[src/rtl/input_conditioner_pkg.sv]
// Shared constants and helpers for the input conditioner.
// The optional toggle outputs are enabled with INPUT_CONDITIONER_TOGGLE_EN.
package input_conditioner_pkg;

    localparam int SYNC_STAGES_DEFAULT     = 2;
    localparam int DEBOUNCE_CYCLES_DEFAULT = 4;

    // Debounce counter width; a 1-cycle filter still gets a 1-bit counter.
    function automatic int cnt_width(input int cycles);
        return (cycles <= 1) ? 1 : $clog2(cycles);
    endfunction

endpackage

[src/rtl/input_conditioner_channel.sv]
// One conditioned input: synchronizer chain, optional debounce, registered edge pulses.
// INPUT_CONDITIONER_TOGGLE_EN adds a latched toggle output.
module conditioner_channel
    import input_conditioner_pkg::*;
#(
    parameter int SYNC_STAGES     = SYNC_STAGES_DEFAULT,
    parameter int DEBOUNCE_CYCLES = DEBOUNCE_CYCLES_DEFAULT,
    parameter bit DEBOUNCE_EN     = 1'b1,
    parameter bit RESET_VAL       = 1'b0
) (
    input  logic clk_i,
    input  logic reset_i,
    input  logic async_i,
    output logic level_o,
    output logic rise_o,
    output logic fall_o
`ifdef INPUT_CONDITIONER_TOGGLE_EN
    ,
    output logic toggle_o
`endif
);

    localparam int              CNT_W   = cnt_width(DEBOUNCE_CYCLES);
    localparam logic [CNT_W-1:0] CNT_MAX = CNT_W'(DEBOUNCE_CYCLES - 1);

    logic [SYNC_STAGES-1:0] sync_q, sync_d;
    logic [CNT_W-1:0]       cnt_q, cnt_d;
    logic                   stable_q, stable_d;
    logic                   rise_q, rise_d;
    logic                   fall_q, fall_d;
    logic                   sync;

    assign sync = sync_q[SYNC_STAGES-1];

    always_comb begin
        sync_d   = {sync_q[SYNC_STAGES-2:0], async_i};
        stable_d = stable_q;
        cnt_d    = '0;
        if (!DEBOUNCE_EN) begin
            stable_d = sync;
        end else if (sync != stable_q) begin
            // Accept on the DEBOUNCE_CYCLES-th consecutive mismatch; any match clears the count.
            if (cnt_q == CNT_MAX) stable_d = sync;
            else                  cnt_d    = cnt_q + 1'b1;
        end
        rise_d = stable_d & ~stable_q;
        fall_d = ~stable_d & stable_q;
    end

    always_ff @(posedge clk_i) begin
        if (reset_i) begin
            sync_q   <= {SYNC_STAGES{RESET_VAL}};
            stable_q <= RESET_VAL;
            cnt_q    <= '0;
            rise_q   <= 1'b0;
            fall_q   <= 1'b0;
        end else begin
            sync_q   <= sync_d;
            stable_q <= stable_d;
            cnt_q    <= cnt_d;
            rise_q   <= rise_d;
            fall_q   <= fall_d;
        end
    end

    assign level_o = stable_q;
    assign rise_o  = rise_q;
    assign fall_o  = fall_q;

`ifdef INPUT_CONDITIONER_TOGGLE_EN
    logic toggle_q, toggle_d;

    // Flips in the same cycle the rise pulse appears.
    always_comb toggle_d = toggle_q ^ rise_d;

    always_ff @(posedge clk_i) begin
        if (reset_i) toggle_q <= 1'b0;
        else         toggle_q <= toggle_d;
    end

    assign toggle_o = toggle_q;
`endif

endmodule

[src/rtl/input_conditioner.sv]
// Multi-channel pad input conditioner: sync, per-channel debounce, edge pulses.
// INPUT_CONDITIONER_TOGGLE_EN adds toggle_o (one latched bit per channel).
module input_conditioner
    import input_conditioner_pkg::*;
#(
    parameter int                  CHANNELS        = 6,
    parameter int                  SYNC_STAGES     = SYNC_STAGES_DEFAULT,
    parameter int                  DEBOUNCE_CYCLES = DEBOUNCE_CYCLES_DEFAULT,
    parameter logic [CHANNELS-1:0] DEBOUNCE_MASK   = {CHANNELS{1'b1}},
    parameter logic [CHANNELS-1:0] RESET_LEVEL     = {CHANNELS{1'b0}}
) (
    input  logic                clk_i,
    input  logic                reset_i,
    input  logic [CHANNELS-1:0] async_i,
    output logic [CHANNELS-1:0] level_o,
    output logic [CHANNELS-1:0] rise_o,
    output logic [CHANNELS-1:0] fall_o
`ifdef INPUT_CONDITIONER_TOGGLE_EN
    ,
    output logic [CHANNELS-1:0] toggle_o
`endif
);

    for (genvar g = 0; g < CHANNELS; g++) begin : g_ch
        conditioner_channel #(
            .SYNC_STAGES    (SYNC_STAGES),
            .DEBOUNCE_CYCLES(DEBOUNCE_CYCLES),
            .DEBOUNCE_EN    (DEBOUNCE_MASK[g]),
            .RESET_VAL      (RESET_LEVEL[g])
        ) u_ch (
            .clk_i   (clk_i),
            .reset_i (reset_i),
            .async_i (async_i[g]),
            .level_o (level_o[g]),
            .rise_o  (rise_o[g]),
            .fall_o  (fall_o[g])
`ifdef INPUT_CONDITIONER_TOGGLE_EN
            ,
            .toggle_o(toggle_o[g])
`endif
        );
    end

endmodule

[config.mk]
export PLATFORM = asap7
export DESIGN_NAME = input_conditioner
export DESIGN_NICKNAME = d
export VERILOG_FILES = /design/src/rtl/input_conditioner_pkg.sv /design/src/rtl/input_conditioner_channel.sv /design/src/rtl/input_conditioner.sv
export SDC_FILE = /design/constraint.sdc
export NUM_CORES = 1
export LEC_CHECK = 0
export ABC_AREA = 1
export BUFFER_PORTS_ARGS = -buffer_cell BUFx4_ASAP7_75t_R
export CORE_MARGIN = 2.5
export CORE_UTILIZATION = 55
export CORNER = BC
export CTS_CLUSTER_SIZE = 16
export DETAILED_ROUTE_END_ITERATION = 10
export GPL_TIMING_DRIVEN = 0
export PLACE_DENSITY = 0.78
export SLEW_MARGIN = 40
export SYNTH_ARGS = -nofsm -noshare
export SYNTH_HDL_FRONTEND = slang
export SYNTH_SLANG_ARGS = --single-unit
[constraint.sdc]
# times in ps, capacitances in fF
create_clock -name clk_i -period 112 [get_ports clk_i]
set_input_delay 16.8 -clock clk_i [delete_from_list [all_inputs] [get_ports clk_i]]
set_output_delay 16.8 -clock clk_i [all_outputs]
set_load 5 [all_outputs]
After elaboration in Yosys (flattened, before gate mapping)

Index checks and enable logic that the tools add are counted.

Bits in registers: 42
Input port bits: 8
Output and inout port bits: 18
Logic and storage cells: 96

Add/subtract/negate cells: 6
Equal/unequal tests: 12
Mux-type cells: 12
Bitwise logic cells: 30
Reduce and logical (&&, ||, !) cells: 6

Operators with widths:

| operator                                     | count |
|---|---|
| inverter 1 bit                               | 18 |
| OR reduction 3 bit                           | 6 |
| adder 2 x 1 -> 2 bit (second input constant) | 6 |
| bitwise AND 1 bit                            | 12 |
| equality test 2 bit (second input constant)  | 6 |
| two-way mux 1 bit                            | 12 |
| != test 1 bit                                | 6 |

Depth between registers and ports, before layout

Gate-level depths: netlist (run 1).

Depth in word-level cells: 5
Depth in mapped cells: 5
Gate-level depth less buffers: 3

By module

Synthesis (run 1) repeated with hierarchy kept, for this count alone.

Cells, all modules: 174
Area, all modules: 25.632 um^2

Modules (own cells, without submodules):

| module              | times used | cells each | area an instance (um^2) | sequential area each (um^2) |
|---|---|---|---|---|
| conditioner_channel | 6          | 29         | 4.272                   | 2.041 |

Least setup slack after synthesis (run 1)

No wires, ideal clock.

Kind: register to register
From: register g_ch[1].u_ch.cnt_q[0]
To: register g_ch[1].u_ch.stable_q
Library setup time: 15.3 ps
Data arrival time: 89.6 ps
Data required time: 96.7 ps
Path slack: 7.1 ps
Stages on the path, launching flop included: 4
Buffers on the path: 0
Clock period less this slack: 104.9 ps
Cell sequence: DFFHQNx1 NOR2x1 AND2x2 NOR2x1

Cells in the longest elaborated chain, start to end: 3

Ends and longest elaborated chain:

| what                   | RTL line                        | source |
|---|---|---|
| start, declared        | input_conditioner_channel.sv:27 | `logic [CNT_W-1:0] cnt_q, cnt_d;` |
| start signal, assigned | input_conditioner_channel.sv:60 | `cnt_q <= cnt_d;` |
| equality test 2 bit    | input_conditioner_channel.sv:43 | `if (cnt_q == CNT_MAX) stable_d = sync;` |
| two-way mux 1 bit      | input_conditioner_channel.sv:43 |  |
| two-way mux 1 bit      | input_conditioner_channel.sv:41 | `end else if (sync != stable_q) begin` |
| end signal, assigned   | input_conditioner_channel.sv:59 | `stable_q <= stable_d;` |
| end, declared          | input_conditioner_channel.sv:28 | `logic stable_q, stable_d;` |

Every way passes these cells.
A chain may end at the register's enable or synchronous reset.

Final worst setup path (run 1)

From: register g_ch[1].u_ch.stable_q
To: output port level_o[1]

RTL lines:

| what          | RTL line                | source |
|---|---|---|
| end, declared | input_conditioner.sv:15 | `output logic [CHANNELS-1:0] level_o,` |

No word-level cell between the ends.

==> run metrics, run 1 <==
peak supply drop 0.006031 V; Compound-Gate Fraction of Synth Area 0.05495; fillers 209; vias 1355; share of cells above drive strength 1 0.4651; RSZ-0062 raised after global routing true; outcome finished with violations; largest net degree at the start of global routing 12; Reg2Reg Setup Slack -1 ps; fin util 0.7237; synthesized area 25.47 um^2; Pwr Density 28590 nW/um^2; crit end category primary output; violated checks negative setup slack; P&R area growth vs syn 24.27%; Critical Path AT 109 ps; delay-heaviest family, CP flip-flops; Leak 21.43 nW; CP Max Fanout 2; Synth area leader DFFHQNx1; crit path kind flip-flop to primary output; GPL Wtd Cong 0.4710; Mapped Nets 187; final setup vio count 19; Worst Path Required 95 ps; worst path cell trace INVx2, BUFx6f; vias per cell 5.152; Placed Cells 251; reg2reg end g_ch[3].u_ch.rise_o$_SDFF_PP0_; vias in the first global route 1453; Final Max Slew Viols 0; nets 224; main combinational cell family by area after synthesis simple AND/OR/NAND/NOR gates; Post-Place Worst Slack -3.683 ps; synth top area cells DFFHQNx1 (48%), NOR2x1 (10%), NOR3x1 (6.3%); GRT Residual Overflow 0; Row Count 24; CTS tree done; Post-Syn Instances 179; min setup slack post-route -14.17 ps; Rel. slew slack 0.8833; Clock Path Buffers 2; Yosys Warn Count 1; number of DRC markers in iteration 0 34; crit path from g_ch[1].u_ch.level_o$_SDFF_PP0_; Reg clk slew, reported paths 26 ps; Hold Path Origin async_i[3]; hold depth 3; WL per Instance 1.426 um; Hold Crit Class input pin to flip-flop; slowest stage delay, CP 44 ps; Die Wd 11.81 um; slowest CP cell DFFHQNx1; total of max-cap violations 0; Reg-to-Reg Start g_ch[3].u_ch.level_o$_SDFF_PP0_; FF/Latch Area 12.25 um^2; most frequent cells after synthesis DFFHQNx1 (42), NOR2x1 (30), INVx1 (24), AND2x2 (18), BUFx2 (18); fin cells 263; CTS H-tree lvls 2; 1st-pass router iterations 2; Core Region 43.74 um^2; DRC Markers 0; flops & latches, synth 42; Hold Violations, Final 0; Worst-Skew Late Latency 38 ps; Initial Utilization 0.5823; Startpoint Class flip-flop; Post-DRT Antenna Nets 0; Main synth FF type DFFHQNx1; simple-gate share of the synthesized area 0.2954; Post-DP HPWL 286 um; fmax 7926 MHz; worst hold path endpoint g_ch[3].u_ch.sync_q[0]$_SDFF_PP0_; Seq/Total Area, Yosys 0.4808; XOR/XNOR Fraction of Synth Area 0.03778; first-pass GRT wire length 627 um; ANT cells 0; fin area 31.65 um^2; CTS sink count 42; I/O Buffers 24; Async S/R FF share, synth 0; Yosys top cell area share 0.4808; worst-margin pin slew 37.33 ps; Chip Height 11.81 um; worst reg-to-reg path cell count 5; average cell area after synthesis 0.1423 um^2; period utilisation layout 1.127; Tmin final 126.2 ps; global-route usage over all layers 0.03521; total CTS buffers 5; WP buf/inv 2; post-synthesis adder-cell area fraction 0; number of distinct library cells after synthesis 15; Clock Tree Root BUFx2; Post-Route WL 375 um; sum of negative setup slack -147.3 ps; dpl cell area 29.32 um^2; Die Footprint 139.4 um^2; I/O pin cnt 26; Final Skew 2.873 ps; area of the multi-input gates 10.06 um^2; count leader, synth DFFHQNx1
==> final cells by class <==
type	instances	share of cell area
repair buffers	48	0.1690
plain buffers	4	0.02487
well taps	48	0.04422
clock buffers	6	0.01520
multi-input cells	90	0.3178
inverters	25	0.04192
flip-flops and latches	42	0.3869
==> cells by family after synthesis <==
group	count (synthesis)
AOI/OAI and AO/OA	12
buffers and inverters	47
xor gates and xnor gates	6
and+or+nand+nor	72
DFF	42
==> worst register-to-register path, stage delays in order, from the launching register on <==
cell      delay [ps]
DFFHQNx1          45
INVx2              9
BUFx3             14
BUFx6f            12
NOR2x2             6
AND3x2            20
==> cells in the final DEF (no fill, tap or decap) <==
cell / netlist / final
AND3x2: 6 / 6
BUFx12f: 2 / 2
NOR3x2: 2 / 2
INVx11: 1 / 1
NOR3x1: 10 / 10
NOR2x2: 0 / 3
BUFx4: 0 / 6
BUFx3: 0 / 15
BUFx4f: 1 / 2
BUFx6f: 1 / 21
DFFHQNx1: 42 / 42
OAI21x1: 12 / 12
BUFx2: 18 / 12
AND3x1: 6 / 6
AND2x2: 18 / 18
INVx2: 0 / 6
XNOR2x2: 6 / 6
NOR2x1: 30 / 27
INVx1: 24 / 18
==> flip-flops by register name, summed over array words and instances (netlist names) <==
name and flops:
g_ch.u_ch.level_o 6, g_ch.u_ch.fall_o 6, g_ch.u_ch.cnt_q 12, g_ch.u_ch.sync_q 12, g_ch.u_ch.rise_o 6
==> power breakdown <==
| group | switching, W | internal, W | total [W] |
|---|---|---|---|
| combinational | 0.0000351 | 0.0000381 | 0.0000733 |
| clock | 0.000170 | 0.0000823 | 0.000252 |
| sequential | 0.0000101 | 0.000570 | 0.000580 |
| total | 0.000215 | 0.000690 | 0.000905 |
==> worst max-delay path by stage <==
stage | cells after the start | to | slack, ps
2_1_floorplan | 3 | g_ch[1].u_ch.level_o$_SDFF_PP0_ | 7
3_3_place_gp | 3 | level_o[3] | -1
3_5_place_dp | 3 | level_o[5] | -4
4_1_cts | 2 | level_o[1] | -14
5_1_grt | 2 | level_o[3] | -19
6_report | 2 | level_o[1] | -14
==> per-stage QoR <==
stage | hold WS, ps | total power (W)
after floorplan | 18.95 | 0.0006560
after global placement | 33.11 | 0.0006676
after detailed placement | 32.69 | 0.0006682
after CTS | 3.967 | 0.0009062
after global routing | 1.860 | 0.0009288
final | 4.346 | 0.0009051
==> repair_timing <==
action                                 in CTS  in global routing
cloned                                      0                  0
setup endpoints to repair                  18                 24
setup buffers                              13                  5
hold buffers                                7                  0
pin swaps                                   0                  1
resized for setup                          43                  7
endpoints found under the hold margin      16                  0
==> metal layers <==
metal,GRT usage,vias up,routed length (um)
M7,0,-,0
M6,0,0,0
M5,0.01211,0,15
M4,0.02227,19,28
M3,0.07328,39,190
M2,0.06364,702,141
M1,-,595,-
Note: power is estimated with default switching activity, not from simulation.
==> run 2: changes to the inputs <==
==> constraint.sdc (replaced) <==
# times in ps, capacitances in fF
create_clock -name clk_i -period 120 [get_ports clk_i]
set_input_delay 18 -clock clk_i [delete_from_list [all_inputs] [get_ports clk_i]]
set_output_delay 18 -clock clk_i [all_outputs]
set_load 5 [all_outputs]
==> run metrics, run 2 (same netlist as run 1, synthesis figures left out) <==
GRT Residual Overflow 0 (unchanged); Pwr Density 27010 nW/um^2 (-5.5%); Row Count 24 (unchanged); DRC Markers 0 (unchanged); number of DRC markers in iteration 0 21 (-38%); Largest regs g_ch.u_ch.cnt_q (12), g_ch.u_ch.sync_q (12); Leak 20.74 nW (-3.2%); period utilisation layout 1.054; share of cells above drive strength 1 0.4460 (-0.01911); Chip Height 11.81 um (unchanged); GPL Wtd Cong 0.4710 (unchanged); nets 222 (-0.89%); Post-DP HPWL 286 um (unchanged); CTS sink count 42 (unchanged); Placed Cells 251 (unchanged); ANT cells 0 (unchanged); Cell Int Power 0.0006431 W (-6.8%); peak supply drop 0.005586 V (-7.4%); Rel. slew slack 0.8989 (+0.01554); CTS H-tree lvls 2 (unchanged); Reg clk slew, reported paths 26 ps (about the same); final setup vio count 6 (-13); Tmin final 126.5 ps; CP Max Fanout 2 (unchanged); Core Region 43.74 um^2 (unchanged); Net Switching 0.0001993 W (-7.3%); Post-Route WL 366 um (-2.4%); vias 1347 (-0.59%); total of max-cap violations 0 (unchanged); Worst-Skew Late Latency 39 ps (about the same); P&R area growth vs syn 22.44%; largest net degree at the start of global routing 12 (unchanged); outcome finished with violations; commonest non-fill, non-tap cell in the layout DFFHQNx1; Clock Path Buffers 2 (unchanged); crit end category primary output; Clock Tree Root BUFx2; Startpoint Class flip-flop; combinational power share 0.080 (about the same); 1st-pass router iterations 2 (unchanged); Die Footprint 139.4 um^2 (unchanged); worst-margin pin slew 32.36 ps (-4.975 ps); Die Wd 11.81 um (unchanged); global-route usage over all layers 0.03511 (-0.0001003); Post-DRT Antenna Nets 0 (unchanged); fin cells 261 (-0.76%); final hold slack 5.209 ps (+0.8630 ps); Post-Place Worst Slack 3.117 ps (+6.800 ps); I/O pin cnt 26 (unchanged); Final Max Slew Viols 0 (unchanged); Sw Ratio 0.2365 (-0.0008374); CTS tree done; vias in the first global route 1455 (+0.14%); min setup slack post-route -6.473 ps (+7.697 ps); violated checks negative setup slack; most frequent cells in the layout DFFHQNx1 (42), NOR2x1 (30), BUFx6f (19), INVx1 (18), AND2x2 (18); Final Skew 3.544 ps (+0.6713 ps); crit path kind flip-flop to primary output; share of power burned in registers 0.642 (about the same); total CTS buffers 5 (unchanged); Initial Utilization 0.5823 (unchanged); Worst Path Required 102 ps (+7 ps); first-pass GRT wire length 625 um (-0.32%); PnR Total Power 0.0008424 W (-6.9%); fillers 215 (+2.9%); I/O Buffers 24 (unchanged); area of the multi-input gates 9.885 um^2 (-1.7%); sum of negative setup slack -33.58 ps (+113.8 ps); FF/Latch Area 12.25 um^2 (unchanged); WL per Instance 1.402 um (-1.7%); Hold Crit Class input pin to flip-flop; vias per cell 5.161 (+0.17%); clock power share 0.278 (about the same); Hold Violations, Final 0 (unchanged); fmax 7907 MHz; Critical Path AT 108 ps (about the same); RSZ-0062 raised after global routing true
==> run 2: power groups by stage <==
stage / Combinational, W / Sequential [W] / Clock, W
detailed placement: 0.0000618 / 0.000562 / 0
global placement: 0.0000614 / 0.000562 / 0
global route: 0.0000698 / 0.000542 / 0.000254
floorplan: 0.0000511 / 0.000561 / 0
finish: 0.0000672 / 0.000541 / 0.000234
CTS: 0.0000674 / 0.000541 / 0.000238
==> run 2: routing by layer <==
metal	wire length (um)	vias to the layer above	GRT usage
M6	0	0	0
M4	29	18	0.02227
M1	-	591	-
M3	185	41	0.07306
M5	15	0	0.01211
M2	136	697	0.06339
M7	0	-	0
==> run 2: final cells by class <==
class | count | area share
inverters | 25 | 0.04254
clock buffers | 6 | 0.01543
plain buffers | 4 | 0.02525
multi-input cells | 90 | 0.3170
well taps | 48 | 0.04488
repair buffers | 46 | 0.1622
flip-flops and latches | 42 | 0.3927
==> run 2: through the flow <==
step,instance area (um^2),util
2_1_floorplan,25.47,-
3_3_place_gp,29.32,0.6703
3_5_place_dp,29.32,0.6703
4_1_cts,31.01,0.7090
5_1_grt,31.19,0.7130
6_report,31.19,0.7130
==> run 2: critical path: stages, from the launching register on <==
cell and delay [ps]:
DFFHQNx1 44, INVx2 10, BUFx6f 15
==> run 2: worst paths after layout <==
| kind | start | endpoint | slack [ps] | cells after the start |
|---|---|---|---|---|
| min reg2reg | g_ch[5].u_ch.sync_q[0]$_SDFF_PP0_ | g_ch[5].u_ch.sync_q[1]$_SDFF_PP0_ | 32 | 1 |
| max reg2reg | g_ch[3].u_ch.level_o$_SDFF_PP0_ | g_ch[3].u_ch.rise_o$_SDFF_PP0_ | 4 | 5 |
| min | async_i[1] | g_ch[1].u_ch.sync_q[0]$_SDFF_PP0_ | 5 | 3 |
| max | g_ch[3].u_ch.level_o$_SDFF_PP0_ | level_o[3] | -6 | 2 |
==> run 2: timing repair <==
action | in CTS | in global routing
cloned | 0 | 0
pin swaps | 0 | 0
endpoints found under the hold margin | 13 | 0
setup endpoints to repair | 18 | 18
hold buffers | 7 | 0
setup buffers | 13 | 2
gates resized for setup | 42 | 0
==> run 3: changes to the inputs <==
--- a/config.mk
+++ b/config.mk
@@ -7,14 +7,14 @@
 export LEC_CHECK = 0
 export ABC_AREA = 1
 export BUFFER_PORTS_ARGS = -buffer_cell BUFx4_ASAP7_75t_R
+export CORE_ASPECT_RATIO = 0.6
 export CORE_MARGIN = 2.5
-export CORE_UTILIZATION = 55
+export CORE_UTILIZATION = 51
 export CORNER = BC
 export CTS_CLUSTER_SIZE = 16
 export DETAILED_ROUTE_END_ITERATION = 10
 export GPL_TIMING_DRIVEN = 0
-export PLACE_DENSITY = 0.78
-export SLEW_MARGIN = 40
+export PLACE_DENSITY = 0.76
 export SYNTH_ARGS = -nofsm -noshare
 export SYNTH_HDL_FRONTEND = slang
 export SYNTH_SLANG_ARGS = --single-unit
==> constraint.sdc (replaced) <==
# times in ps, capacitances in fF
create_clock -name clk_i -period 114 [get_ports clk_i]
set_input_delay 17.1 -clock clk_i [delete_from_list [all_inputs] [get_ports clk_i]]
set_output_delay 17.1 -clock clk_i [all_outputs]
set_load 5 [all_outputs]
==> run metrics, run 3 (same netlist as run 1, synthesis figures left out) <==
Post-DRT Antenna Nets 0 (unchanged); Worst-Skew Late Latency 39 ps (about the same); fin cells 251 (-3.8%); Hold Violations, Final 0 (unchanged); violated checks negative setup slack; Post-DP HPWL 276.3 um (-3.4%); crit path kind flip-flop to primary output; nets 220 (-0.90%); P&R area growth vs syn 22.04%; Critical Path AT 109 ps (about the same); Post-Route WL 368 um (+0.55%); CTS H-tree lvls 2 (unchanged); Leak 20.91 nW (+0.81%); Startpoint Class flip-flop; Die Wd 14.12 um (+20%); peak supply drop 0.009247 V (+66%); Clock Tree Root BUFx2; Final Max Slew Viols 0 (unchanged); most frequent cells in the layout DFFHQNx1 (42), NOR2x1 (30), BUFx6f (20), INVx1 (18), AND2x2 (18); Chip Height 10.47 um (-11%); Initial Utilization 0.5473 (-0.03502); CP Max Fanout 2 (unchanged); min setup slack post-route -11.99 ps (-5.516 ps); vias in the first global route 1395 (-4.1%); Clock Path Buffers 2 (unchanged); I/O Buffers 24 (unchanged); total of max-cap violations 0 (unchanged); DRC Markers 0 (unchanged); Tmin final 126.0 ps; outcome finished with violations; RSZ-0062 raised after global routing true; PnR Total Power 0.0009639 W (+14%); number of DRC markers in iteration 0 44 (+110%); Row Count 19 (-21%); global-route usage over all layers 0.03207 (-0.003042); largest net degree at the start of global routing 13 (+1); GRT Residual Overflow 0 (unchanged); Worst Path Required 97 ps (-5 ps); Placed Cells 241 (-4.0%); Largest regs g_ch.u_ch.cnt_q (12), g_ch.u_ch.sync_q (12); Rel. slew slack 0.8954 (-0.003483); crit end category primary output; vias per cell 5.394 (+4.5%); 1st-pass router iterations 3 (+1); WL per Instance 1.466 um (+4.6%); vias 1354 (+0.52%); CTS tree done; I/O pin cnt 26 (unchanged); ANT cells 0 (unchanged); Final Skew 3.487 ps (-0.05722 ps); first-pass GRT wire length 609 um (-2.6%); Reg clk slew, reported paths 27 ps (about the same); fmax 7937 MHz; total CTS buffers 5 (unchanged); Die Footprint 147.9 um^2 (+6.1%); worst-margin pin slew 33.47 ps (+1.115 ps); share of cells above drive strength 1 0.4460 (unchanged); CTS sink count 42 (unchanged); final setup vio count 18 (+12); Core Region 46.54 um^2 (+6.4%); GPL Wtd Cong 0.4999 (+6.1%); period utilisation layout 1.105; Reg2Reg Setup Slack 1 ps (-3 ps); Pwr Density 31010 nW/um^2 (+15%); commonest non-fill, non-tap cell in the layout DFFHQNx1; Hold Crit Class input pin to flip-flop
run 3: cell count changes in the layout (fill, tap and decap cells not counted):
| cell | previous run | this run |
|---|---|---|
| BUFx12 | 0 | 1 |
| BUFx6f | 19 | 20 |
| BUFx2 | 12 | 13 |
| BUFx3 | 15 | 12 |
run 3: worst max-delay path, stage by stage (launching register included):
cell      delay (ps)
DFFHQNx1          44
INVx2             10
BUFx6f            15
run 3: metrics by stage:
| stage | setup slack (ps) | util | hold WS (ps) | cell area [um^2] | setup TNS [ps] |
|---|---|---|---|---|---|
| 3_3_place_gp | -0.1176 | 0.6237 | 32.67 | 29.03 | -0.1176 |
| 3_5_place_dp | -1.449 | 0.6237 | 33.03 | 29.03 | -4.267 |
| 4_1_cts | -13.41 | 0.6648 | 2.061 | 30.94 | -149.9 |
| 6_report | -11.99 | 0.6679 | 3.865 | 31.08 | -122.3 |
| 5_1_grt | -17.68 | 0.6679 | 1.821 | 31.08 | -210.6 |
| 2_1_floorplan | 9.072 | - | 19.25 | 25.47 | 0 |
run 3: area by class of cell:
cell class	count	area, um^2
Inverter	25	1.327
Sequential cell	42	12.25
Timing Repair Buffer	44	4.943
Fill cell	251	15.45
Clock buffer	8	0.7873
Buffer	4	0.7873
Tap cell	38	1.108
Multi-Input combinational cell	90	9.885
run 3: worst paths after layout:
check,start,end,depth (start not counted)
setup / recovery,g_ch[1].u_ch.level_o$_SDFF_PP0_,level_o[1],2
hold / removal,async_i[0],g_ch[0].u_ch.sync_q[0]$_SDFF_PP0_,3
setup reg to reg,g_ch[4].u_ch.level_o$_SDFF_PP0_,g_ch[4].u_ch.rise_o$_SDFF_PP0_,5
hold reg to reg,g_ch[4].u_ch.sync_q[0]$_SDFF_PP0_,g_ch[4].u_ch.sync_q[1]$_SDFF_PP0_,1
run 3: timing repair:
action | CTS | global route
setup endpoints to repair | 18 | 18
setup buffers | 12 | 1
endpoints found under the hold margin | 15 | 0
hold buffers | 7 | 0
gates resized for setup | 42 | 1
run 3: per-layer routing:
layer  track usage  wire length (um)
M2         0.06080               146
M5         0.01430                21
M6               0                 0
M7               0                 0
M3         0.06436               177
M4         0.01721                22
run 3: power breakdown:
group          leakage [nW]  switching [W]  internal, W
clock network         0.576       0.000173     0.000151
registers              6.88     0.00000972     0.000560
logic                  13.5      0.0000340    0.0000364
